<file path="src/rtl/pc_gen.sv">
//==============================================================================
// Module   : pc_gen
// Purpose  : Fetch program-counter generator with prioritized redirects,
//            stall-deferred branch hold and fetch address-error detection.
// Revision : 1.0  initial release
//==============================================================================
`default_nettype none

module pc_gen #(
    parameter int unsigned      WIDTH      = 32,
    parameter logic [WIDTH-1:0] RESET_PC   = WIDTH'(32'h0000_3000),
    parameter logic [WIDTH-1:0] EXC_VECTOR = WIDTH'(32'h0000_4180),
    parameter int unsigned      STEP       = 4,
    parameter logic [WIDTH-1:0] IMEM_LO    = WIDTH'(32'h0000_3000),
    parameter logic [WIDTH-1:0] IMEM_HI    = WIDTH'(32'h0000_6FFC)
) (
    input  logic             clk,
    input  logic             reset,
    input  logic             stall,
    input  logic             br_valid,
    input  logic [WIDTH-1:0] br_target,
    input  logic             exc_req,
    input  logic             eret_req,
    input  logic [WIDTH-1:0] epc,
    output logic [WIDTH-1:0] pc_f,
    output logic [WIDTH-1:0] pc_seq,
    output logic             fetch_adel,
    output logic             redir_pending
);

    localparam logic [WIDTH-1:0] c_STEP = WIDTH'(STEP);

    // Declaration initializer gives RESET_PC before the first reset edge.
    logic [WIDTH-1:0] pc_q = RESET_PC;
    logic [WIDTH-1:0] pc_d;
    logic             pend_q = 1'b0;
    logic             pend_d;
    logic [WIDTH-1:0] tgt_q = '0;
    logic [WIDTH-1:0] tgt_d;

    logic             w_misaligned;
    logic             w_out_of_range;

    assign pc_seq = pc_q + c_STEP;

    always_comb begin
        pc_d   = pc_q;
        pend_d = pend_q;
        tgt_d  = tgt_q;
        if (exc_req) begin
            pc_d   = EXC_VECTOR;
            pend_d = 1'b0;
        end else if (eret_req) begin
            pc_d   = epc;
            pend_d = 1'b0;
        end else if (stall) begin
            // Latest branch seen during a stall wins.
            if (br_valid) begin
                tgt_d  = br_target;
                pend_d = 1'b1;
            end
        end else if (br_valid) begin
            pc_d   = br_target;
            pend_d = 1'b0;
        end else if (pend_q) begin
            pc_d   = tgt_q;
            pend_d = 1'b0;
        end else begin
            pc_d   = pc_seq;
        end
    end

    always_ff @(posedge clk) begin
        if (reset) begin
            pc_q   <= RESET_PC;
            pend_q <= 1'b0;
            tgt_q  <= '0;
        end else begin
            pc_q   <= pc_d;
            pend_q <= pend_d;
            tgt_q  <= tgt_d;
        end
    end

    assign w_misaligned   = (pc_q[1:0] != 2'b00);
    assign w_out_of_range = (pc_q < IMEM_LO) || (pc_q > IMEM_HI);

    assign pc_f          = pc_q;
    assign fetch_adel    = w_misaligned || w_out_of_range;
    assign redir_pending = pend_q;

endmodule

`default_nettype wire

</file>
<file path="config.mk">
export PLATFORM = asap7
export DESIGN_NAME = pc_gen
export DESIGN_NICKNAME = d
export VERILOG_FILES = /design/src/rtl/pc_gen.sv
export SDC_FILE = /design/constraint.sdc
export NUM_CORES = 1
export LEC_CHECK = 0
export BUFFER_PORTS_ARGS = -buffer_cell BUFx2_ASAP7_75t_R
export CAP_MARGIN = 40
export CORE_MARGIN = 1
export CORE_UTILIZATION = 54
export CORNER = BC
export DETAILED_ROUTE_END_ITERATION = 10
export HOLD_SLACK_MARGIN = 6.0
export MAX_ROUTING_LAYER = M5
export PLACE_DENSITY_LB_ADDON = 0.15
export SLEW_MARGIN = 40
export SYNTH_ARGS = -nofsm -noshare
export SYNTH_HDL_FRONTEND = slang
export SYNTH_SLANG_ARGS = --single-unit
</file>
<file path="constraint.sdc">
# times in ps, capacitances in fF
create_clock -name clk -period 320 [get_ports clk]
set_input_delay 48 -clock clk [delete_from_list [all_inputs] [get_ports clk]]
set_output_delay 48 -clock clk [all_outputs]
set_load 0.5 [all_outputs]
</file>
==> results.ini, run 1 <==
[global_routing]
first_global_vias=5124
track_usage=0.1635
grt_pass1_wl_um=2568
grt_overflow=0
grt_max_degree=54

[hold_path]
hp-class=in2reg

[sta]
fin_crit_ps=312.7
rsz0062_at_grt=false
hold_viol_final=0
tns_ps=0
worst_pin_slew_ps=98.71
setup_viol=0
finalClockSkew_ps=3.690
max_slew_margin=0.6915
slew_viol_final=0
fmaxAchievable_mhz=3198
fin_crit_sh=0.9771

[clock_network]
root_buffer=BUFx4
cts_sinks=65
h-tree-depth=3
cts_made_buffers=9
cts_tree=done
cts_max_path_buffers=2
clock_latency_ps=50
clkTransAtPathRegs_ps=18

[routing]
wl_per_cell_um=2.374
via_per_inst=7.921
via_count=5640
drtPass1Iterations=4
wl_m4_um=261
m2_length_um=583
wl_m3_um=772
drc=0
drt_iter0_drc=157
ant_nets=0
drt-total-wl_um=1690

[floorplan]
initial_core_util=0.5487
core_area_um2=112.0
die_height_um=12.67
die_w_um=12.67
rows=39
boundaryPins=136
dieArea_um2=160.5

[critical_path]
worstPathRequired_ps=272
end_kind=output pin
critPathMaxFanout=8
worstPathArrival_ps=265
start_kind=flip-flop
worstSetupPathType=reg2out

[logic_synthesis]
synth_warnings=1
synth_top_area_frac=0.3083
synth-main-ff-cell=DFFHQNx1
synth_seq_cells=65
synth_nets=582
synth.area.top_cells=DFFHQNx1 31%, OA211x2 10%, AO21x1 7.7%
synth_area_per_cell_um2=0.1201
synth.distinct_cells=36
async_flop_share=0
seq_area_frac_synth=0.3083
netlist_area_um2=61.47
synth_top_area_cell=DFFHQNx1
synth_cells=512

[pwr]
peakVddDrop_mv=6.831
combPwrFrac=0.222
p_per_area_nw_per_um2=10470
internal_power_w=0.0005557
clockPowerShare=0.339
p_leak_nw=46.89
seqPwrFrac=0.439
netSwitchingFraction=0.2785
p_sw_w=0.0002146

[placed_design]
dpl.hpwl_um=1264
dp_cells=694
portBuffers=135
globalplace.congestion=0.6507

[layout]
final_cell_mix=136 x BUFx2, 66 x INVx1, 62 x DFFHQNx1
diodes=0
area_growth_pct=19.71
drive_above_1_share=0.4590
fin_cells=712
final_common_cell=BUFx2
nNetsFinal=700

[run]
drv_cap=0

[outcome]
status=complete, no violations

[state kept, by name, summed over array words and instances (netlist names)]
name / count
redir_pending: 1
tgt_q: 32
pc_f: 32
[per-stage QoR]
step	setup WS, ps	total power (W)	instance area, µm²	hold slack, ps	util
6_report	7.340	0.0007703	73.59	15.29	0.6569
5_1_grt	1.193	0.0007886	73.59	14.67	0.6569
4_1_cts	0.8913	0.0007694	73.28	15.29	0.6542
3_5_place_dp	46.50	0.0005174	71.34	43.06	0.6369
3_3_place_gp	49.28	0.0005164	71.34	42.52	0.6369
2_1_floorplan	68.82	0.0004623	61.47	39.66	-
[what timing repair did]
action                     in CTS  in global routing
hold buffers                    0                  0
setup buffers                   0                  3
gates resized for setup         2                  3
pin swaps                       0                  2
cloned                          0                  0
setup endpoints to repair       3                  4
[synth_stat cells (all sizes together), types with 7 or more instances]
| library cell | number |
|---|---|
| NAND2 | 21 |
| OR2 | 12 |
| AO22 | 7 |
| XNOR2 | 19 |
| INV | 66 |
| AO32 | 13 |
| AO221 | 21 |
| OR3 | 28 |
| NOR2 | 17 |
| AND3 | 22 |
| OA211 | 53 |
| BUF | 39 |
| OA21 | 24 |
| AND2 | 9 |
| AO21 | 55 |
| DFFHQN | 65 |
| OR4 | 10 |
[power groups by stage]
| stage | Clock [W] | Sequential, W | Combinational (W) |
|---|---|---|---|
| finish | 0.000261 | 0.000338 | 0.000171 |
| global route | 0.000272 | 0.000339 | 0.000178 |
| CTS | 0.000262 | 0.000338 | 0.000169 |
| detailed placement | 0 | 0.000349 | 0.000168 |
| global placement | 0 | 0.000349 | 0.000168 |
| floorplan | 0 | 0.000346 | 0.000116 |
[area by class of cell]
| class | count | area (µm²) |
|---|---|---|
| Timing Repair Buffer | 146 | 10.86 |
| Fill cell | 644 | 38.43 |
| Clock inverter | 3 | 0.2479 |
| Sequential cell | 65 | 19.00 |
| Multi-Input combinational cell | 342 | 36.65 |
| Tap cell | 78 | 2.274 |
| Clock buffer | 12 | 1.662 |
| Inverter | 66 | 2.887 |
[path summary, 6_finish.rpt]
| path | to | slack (ps) | cells past startpoint | start |
|---|---|---|---|---|
| setup reg to reg | pc_f[27] | 96 | 5 | pc_f[8] |
| hold reg to reg | pc_f[27] | 44 | 1 | pc_f[27] |
| setup / recovery | pc_seq[31] | 7 | 6 | pc_f[8] |
| hold / removal | pc_f[16] | 15 | 3 | epc[16] |
[worst max-delay path, cell delays in order, from the launching register on]
cell,delay (ps)
DFFHQNx1,52
OR3x2,35
OR5x1,45
OR2x2,30
OR2x2,21
XNOR2x2,20
BUFx2,12
[cell families (layout without fill, tap and decap cells)]
family | Yosys count | count (layout) | share of synthesized area
AO/OA/AOI/OAI | 191 | 191 | 0.3477
XOR/XNOR | 20 | 20 | 0.05242
buffers and inverters | 105 | 227 | 0.09583
flip-flops | 65 | 65 | 0.3083
AND/OR/NAND/NOR | 131 | 131 | 0.1957
[layer usage]
metal / up-vias / global-route usage / part of all wire
M4: 92 / 0.05374 / 0.15
M1: 2095 / - / -
M5: 0 / 0.03980 / 0.043
M2: 2926 / 0.2863 / 0.34
M3: 527 / 0.2365 / 0.46
M7: - / - / 0
M6: 0 / - / 0
Note: power is estimated with default switching activity, not from simulation.
==> run 2: changes to the inputs <==
--- a/config.mk
+++ b/config.mk
@@ -14,6 +14,7 @@
 export HOLD_SLACK_MARGIN = 6.0
 export MAX_ROUTING_LAYER = M5
 export PLACE_DENSITY_LB_ADDON = 0.15
+export REMOVE_ABC_BUFFERS = 1
 export SLEW_MARGIN = 40
 export SYNTH_ARGS = -nofsm -noshare
 export SYNTH_HDL_FRONTEND = slang
==> run 2 against run 1 <==
Compared with the run above:
- cell count is 0.28% lower
- worst hold slack better by 2.4 ps
- routed wire length is 0.41% lower
- total power is 3.7% lower
- register-to-register slack worse by 2 ps
- flip-flop and latch count stayed put
- maximum frequency is 0.18% lower
- utilization is 0.34 points lower
- global-route usage hardly changed
- clock-buffer cell count is 2 higher
- critical path type unchanged
- highest routed layer unchanged
==> results.ini, run 2 (synthesis gave the netlist of run 1 again) <==
[global_routing]
grt_max_degree=39  ; -28%
track_usage=0.1634  ; about the same
first_global_vias=5334  ; +4.1%
grt_pass1_wl_um=2616  ; +1.9%
grt_overflow=0  ; unchanged

[routing]
ant_nets=0  ; unchanged
m2_length_um=638  ; +9.4%
drt-total-wl_um=1683  ; -0.41%
dr.max_layer_used=M5
wl_m4_um=186  ; -29%
via_per_inst=7.839  ; -1.0%
drtPass1Iterations=4  ; unchanged
drt_iter0_drc=168  ; +7.0%
wl_m3_um=799  ; +3.5%
drc=0  ; unchanged
via_count=5566  ; -1.3%
wl_per_cell_um=2.370  ; -0.13%

[clock_network]
cts_tree=done
cts_sinks=65  ; unchanged
clock_latency_ps=47  ; -3 ps
h-tree-depth=3  ; unchanged
root_buffer=BUFx4
clkTransAtPathRegs_ps=17  ; about the same
cts_made_buffers=9  ; unchanged
postCtsHoldBufs=0  ; unchanged
cts_max_path_buffers=2  ; unchanged

[pwr]
power_w=0.0007419  ; -3.7%
peakVddDrop_mv=4.945  ; -28%
p_leak_nw=46.59  ; -0.63%
p_per_area_nw_per_um2=10130  ; -3.2%

[critical_path]
slowest_delay_ps=54  ; +2 ps
cp_cell_sequence=OR3x2, OR5x1, OR2x2, OR2x2, XNOR2x2, BUFx2
critPathMaxFanout=8  ; unchanged
worstSetupPathType=reg2out
end_kind=output pin
slowest_stage=DFFHQNx2
reg2reg_depth=6  ; +1
worstPathArrival_ps=265  ; about the same
crit_top_cell=OR2x2
start_kind=flip-flop
worstPathRequired_ps=272  ; about the same

[sta]
fmaxAchievable_mhz=3193  ; -0.18%
fin_crit_sh=0.9788  ; +0.001744
rsz0062_at_grt=false
fin_crit_ps=313.2  ; +0.5580 ps
slew_viol_final=0  ; unchanged
worst_pin_slew_ps=140.0  ; +41.33 ps
finalClockSkew_ps=2.727  ; -0.9632 ps
holdWs_ps=17.71  ; +2.420 ps
hold_viol_final=0  ; unchanged
setup_viol=0  ; unchanged
tns_ps=0  ; unchanged
max_slew_margin=0.5624  ; -0.1291

[layout]
area_growth_pct=19.09
multi_input_area_um2=36.65  ; unchanged
fillCellCount=625  ; -3.0%
nNetsFinal=698  ; -0.29%
final_common_cell=BUFx2
diodes=0  ; unchanged
drive_above_1_share=0.4589  ; about the same
seq_area_um2=19.01  ; about the same
final_cell_mix=135 x BUFx2, 66 x INVx1, 61 x DFFHQNx1

[floorplan]
rows=39  ; unchanged
boundaryPins=136  ; unchanged
die_w_um=12.67  ; unchanged
initial_core_util=0.5487  ; unchanged
dieArea_um2=160.5  ; unchanged
core_area_um2=112.0  ; unchanged
die_height_um=12.67  ; unchanged

[placed_design]
portBuffers=135  ; unchanged
globalplace.congestion=0.6220  ; -4.4%
dpl.hpwl_um=1201  ; -5.0%

[hold_path]
min_path_cells=3  ; unchanged
hp-class=in2reg

[run]
drv_cap=0  ; unchanged

[outcome]
status=complete, no violations

## run 2: where the power goes
part           switching (W)  internal (W)
logic              0.0000763     0.0000921
clock network       0.000115      0.000119
registers          0.0000152      0.000324
## run 2: worst max-delay path, delay by kind of cell (launching register included)
| kind | cells | cell delay [ps] |
|---|---|---|
| simple gates | 4 | 131 |
| flops | 1 | 53 |
| xor+xnor | 1 | 20 |
| buf+inv | 1 | 12 |
## run 2: cell type report
class,instances,share of cell area
clock buffer,14,0.02211
clock inverter,1,0.0009958
inverter,66,0.03943
multi-input combinational,342,0.5007
sequential,65,0.2597
tap,78,0.03107
timing repair buffer,144,0.1460
## run 2: per-layer routing
metal / up-vias / GRT usage
M3: 461 / 0.2480
M2: 2936 / 0.2944
M6: 0 / -
M5: 0 / 0.03625
M1: 2090 / -
M4: 79 / 0.03264
M7: - / -
## run 2: worst paths after layout
kind / to / startpoint / slack [ps]
setup / recovery: pc_seq[31] / pc_f[7] / 7
hold / removal: pc_f[16] / epc[16] / 18
setup reg to reg: pc_f[23] / redir_pending / 95
hold reg to reg: pc_f[16] / pc_f[16] / 44
## run 2: timing repair
action                     CTS  global route
setup buffers                0             2
pin swaps                    0             2
resized for setup            2             4
setup endpoints to repair    3             4
## run 2: metrics by stage
step / area, µm² / util / setup WS (ps) / instances
6_report: 73.21 / 0.6535 / 6.782 / 710
5_1_grt: 73.21 / 0.6535 / 0.02101 / 710
3_3_place_gp: 71.25 / 0.6361 / 48.73 / 693
3_5_place_dp: 71.25 / 0.6361 / 46.18 / 693
4_1_cts: 72.97 / 0.6514 / 3.610 / 708
2_1_floorplan: 58.47 / - / -53.22 / 473
==> run 3: changes to the inputs <==
--- a/config.mk
+++ b/config.mk
@@ -10,12 +10,13 @@
 export CORE_MARGIN = 1
 export CORE_UTILIZATION = 54
 export CORNER = BC
+export CTS_BUF_LIST = BUFx16f_ASAP7_75t_R
 export DETAILED_ROUTE_END_ITERATION = 10
 export HOLD_SLACK_MARGIN = 6.0
 export MAX_ROUTING_LAYER = M5
 export PLACE_DENSITY_LB_ADDON = 0.15
 export REMOVE_ABC_BUFFERS = 1
-export SLEW_MARGIN = 40
+export SLEW_MARGIN = 20
 export SYNTH_ARGS = -nofsm -noshare
 export SYNTH_HDL_FRONTEND = slang
 export SYNTH_SLANG_ARGS = --single-unit
==> run 3 against run 2 <==
Compared with the run above:
- final area up 1.8%
- critical path depth down 1
- critical endpoint is now pc_seq[16]
- total power up 24%
- first-iteration DRC count down 36%
- non-clock buffer count down 2
- sequential share of layout area down 0.54 points
- die area unchanged
- worst hold slack better by 12 ps
- utilization up 1.2 points
- flip-flop and latch count unchanged
- clock-buffer cell count down 5
- worst setup slack better by 3.6 ps
==> results.ini, run 3 (synthesis gave the netlist of run 1 again) <==
[placed_design]
portBuffers=135  ; unchanged
dp_cells=693  ; unchanged
globalplace.congestion=0.6220  ; unchanged
dpl.hpwl_um=1201  ; unchanged

[sta]
slew_viol_final=0  ; unchanged
fmaxAchievable_mhz=3230  ; +1.2%
hold_viol_final=0  ; unchanged
fin_crit_ps=309.6  ; -3.630 ps
finalClockSkew_ps=2.911  ; +0.1843 ps
worst_pin_slew_ps=141.6  ; +1.532 ps
rsz0062_at_grt=false
max_slew_margin=0.5576  ; -0.004786
setup_viol=0  ; unchanged
fin_crit_sh=0.9675  ; -0.01134

[layout]
diodes=0  ; unchanged
drive_above_1_share=0.4492  ; -0.009654
final_common_cell=BUFx2
area_growth_pct=21.23
fin_cells=708  ; -0.28%
nNetsFinal=696  ; -0.29%
final_cell_mix=135 x BUFx2, 66 x INVx1, 65 x DFFHQNx1

[routing]
drc=0  ; unchanged
wl_m4_um=196  ; +5.4%
drt-total-wl_um=1691  ; +0.48%
wl_per_cell_um=2.388  ; +0.76%
wl_m3_um=808  ; +1.1%
via_count=5623  ; +1.0%
ant_nets=0  ; unchanged
m2_length_um=627  ; -1.7%
drt_iter0_drc=107  ; -36%
via_per_inst=7.942  ; +1.3%
drtPass1Iterations=4  ; unchanged

[clock_network]
clock_latency_ps=37  ; -9 ps
cts_tree=done
postCtsHoldBufs=0  ; unchanged
postCtsSetupBuffers=0  ; unchanged
clkTransAtPathRegs_ps=9  ; -7 ps
cts_sinks=65  ; unchanged
cts_resized=0  ; -2
h-tree-depth=3  ; unchanged
cts_made_buffers=9  ; unchanged
cts_max_path_buffers=2  ; unchanged
root_buffer=BUFx16f

[critical_path]
end_kind=output pin
cp_cell_sequence=OR5x1, OR4x2, OR3x1, XNOR2x2, BUFx2
worstSetupPathType=reg2out
slowest_stage=OR5x1
critPathMaxFanout=8  ; unchanged
worstPathArrival_ps=262  ; -4 ps
worstPathRequired_ps=272  ; about the same
slowest_delay_ps=56  ; +2 ps
start_kind=flip-flop

[floorplan]
dieArea_um2=160.5  ; unchanged
die_height_um=12.67  ; unchanged
initial_core_util=0.5487  ; unchanged
boundaryPins=136  ; unchanged
core_area_um2=112.0  ; unchanged
die_w_um=12.67  ; unchanged
rows=39  ; unchanged

[global_routing]
grt_pass1_wl_um=2629  ; +0.50%
first_global_vias=5353  ; +0.36%
track_usage=0.1639  ; +0.0005618
grt_overflow=0  ; unchanged
grt_max_degree=39  ; unchanged

[pwr]
p_per_area_nw_per_um2=12330  ; +22%
power_w=0.0009189  ; +24%
peakVddDrop_mv=6.992  ; +41%
p_leak_nw=47.91  ; +2.8%

[hold_path]
hp-class=in2reg

[outcome]
status=complete, no violations

[run]
drv_cap=0  ; unchanged

-- run 3: metrics by stage --
stage | cell area [µm²] | worst slack, ps | TNS, ps | utilization | hold slack (ps)
3_5_place_dp | 71.25 | 46.18 | 0 | 0.6361 | 42.16
5_1_grt | 74.52 | 5.686 | 0 | 0.6652 | 30.01
4_1_cts | 74.50 | 3.681 | 0 | 0.6651 | 29.18
2_1_floorplan | 58.47 | -53.22 | -1703 | - | 39.66
6_report | 74.52 | 10.41 | 0 | 0.6652 | 29.73
3_3_place_gp | 71.25 | 48.73 | 0 | 0.6361 | 41.91
-- run 3: final timing paths --
kind / cells past startpoint / slack [ps] / startpoint / end
hold / removal: 3 / 30 / epc[16] / pc_f[16]
hold reg to reg: 1 / 43 / pc_f[16] / pc_f[16]
setup / recovery: 5 / 10 / pc_f[2] / pc_seq[16]
setup reg to reg: 5 / 88 / pc_f[2] / pc_f[21]
-- run 3: metal layers --
layer / track usage / part of all wire / vias up
M1: - / - / 2086
M2: 0.2933 / 0.37 / 2966
M5: 0.03777 / 0.034 / 0
M6: - / 0 / 0
M7: - / 0 / -
M4: 0.03166 / 0.12 / 82
M3: 0.2504 / 0.48 / 489
-- run 3: report_power, final --
part           leakage (nW)  internal [W]  switching, W  total [W]
sequential             10.6      0.000327     0.0000153   0.000343
combinational          34.2     0.0000921     0.0000764   0.000169
clock                  3.15      0.000261      0.000147   0.000408
-- run 3: layout make-up --
class                      instances  area, µm²
fill                             613      37.50
multi-input combinational        342      36.64
sequential                        65      18.95
timing repair buffer             142      10.51
clock buffer                       9      2.887
inverter                          66      2.887
tap                               78      2.274
clock inverter                     6     0.3645
-- run 3: worst max-delay path, delay by kind of cell (launching register included) --
| family | cells | cell delay (ps) |
|---|---|---|
| XOR/XNOR | 1 | 24 |
| AND/OR/NAND/NOR | 3 | 137 |
| buffers and inverters | 1 | 13 |
| flip-flops | 1 | 49 |
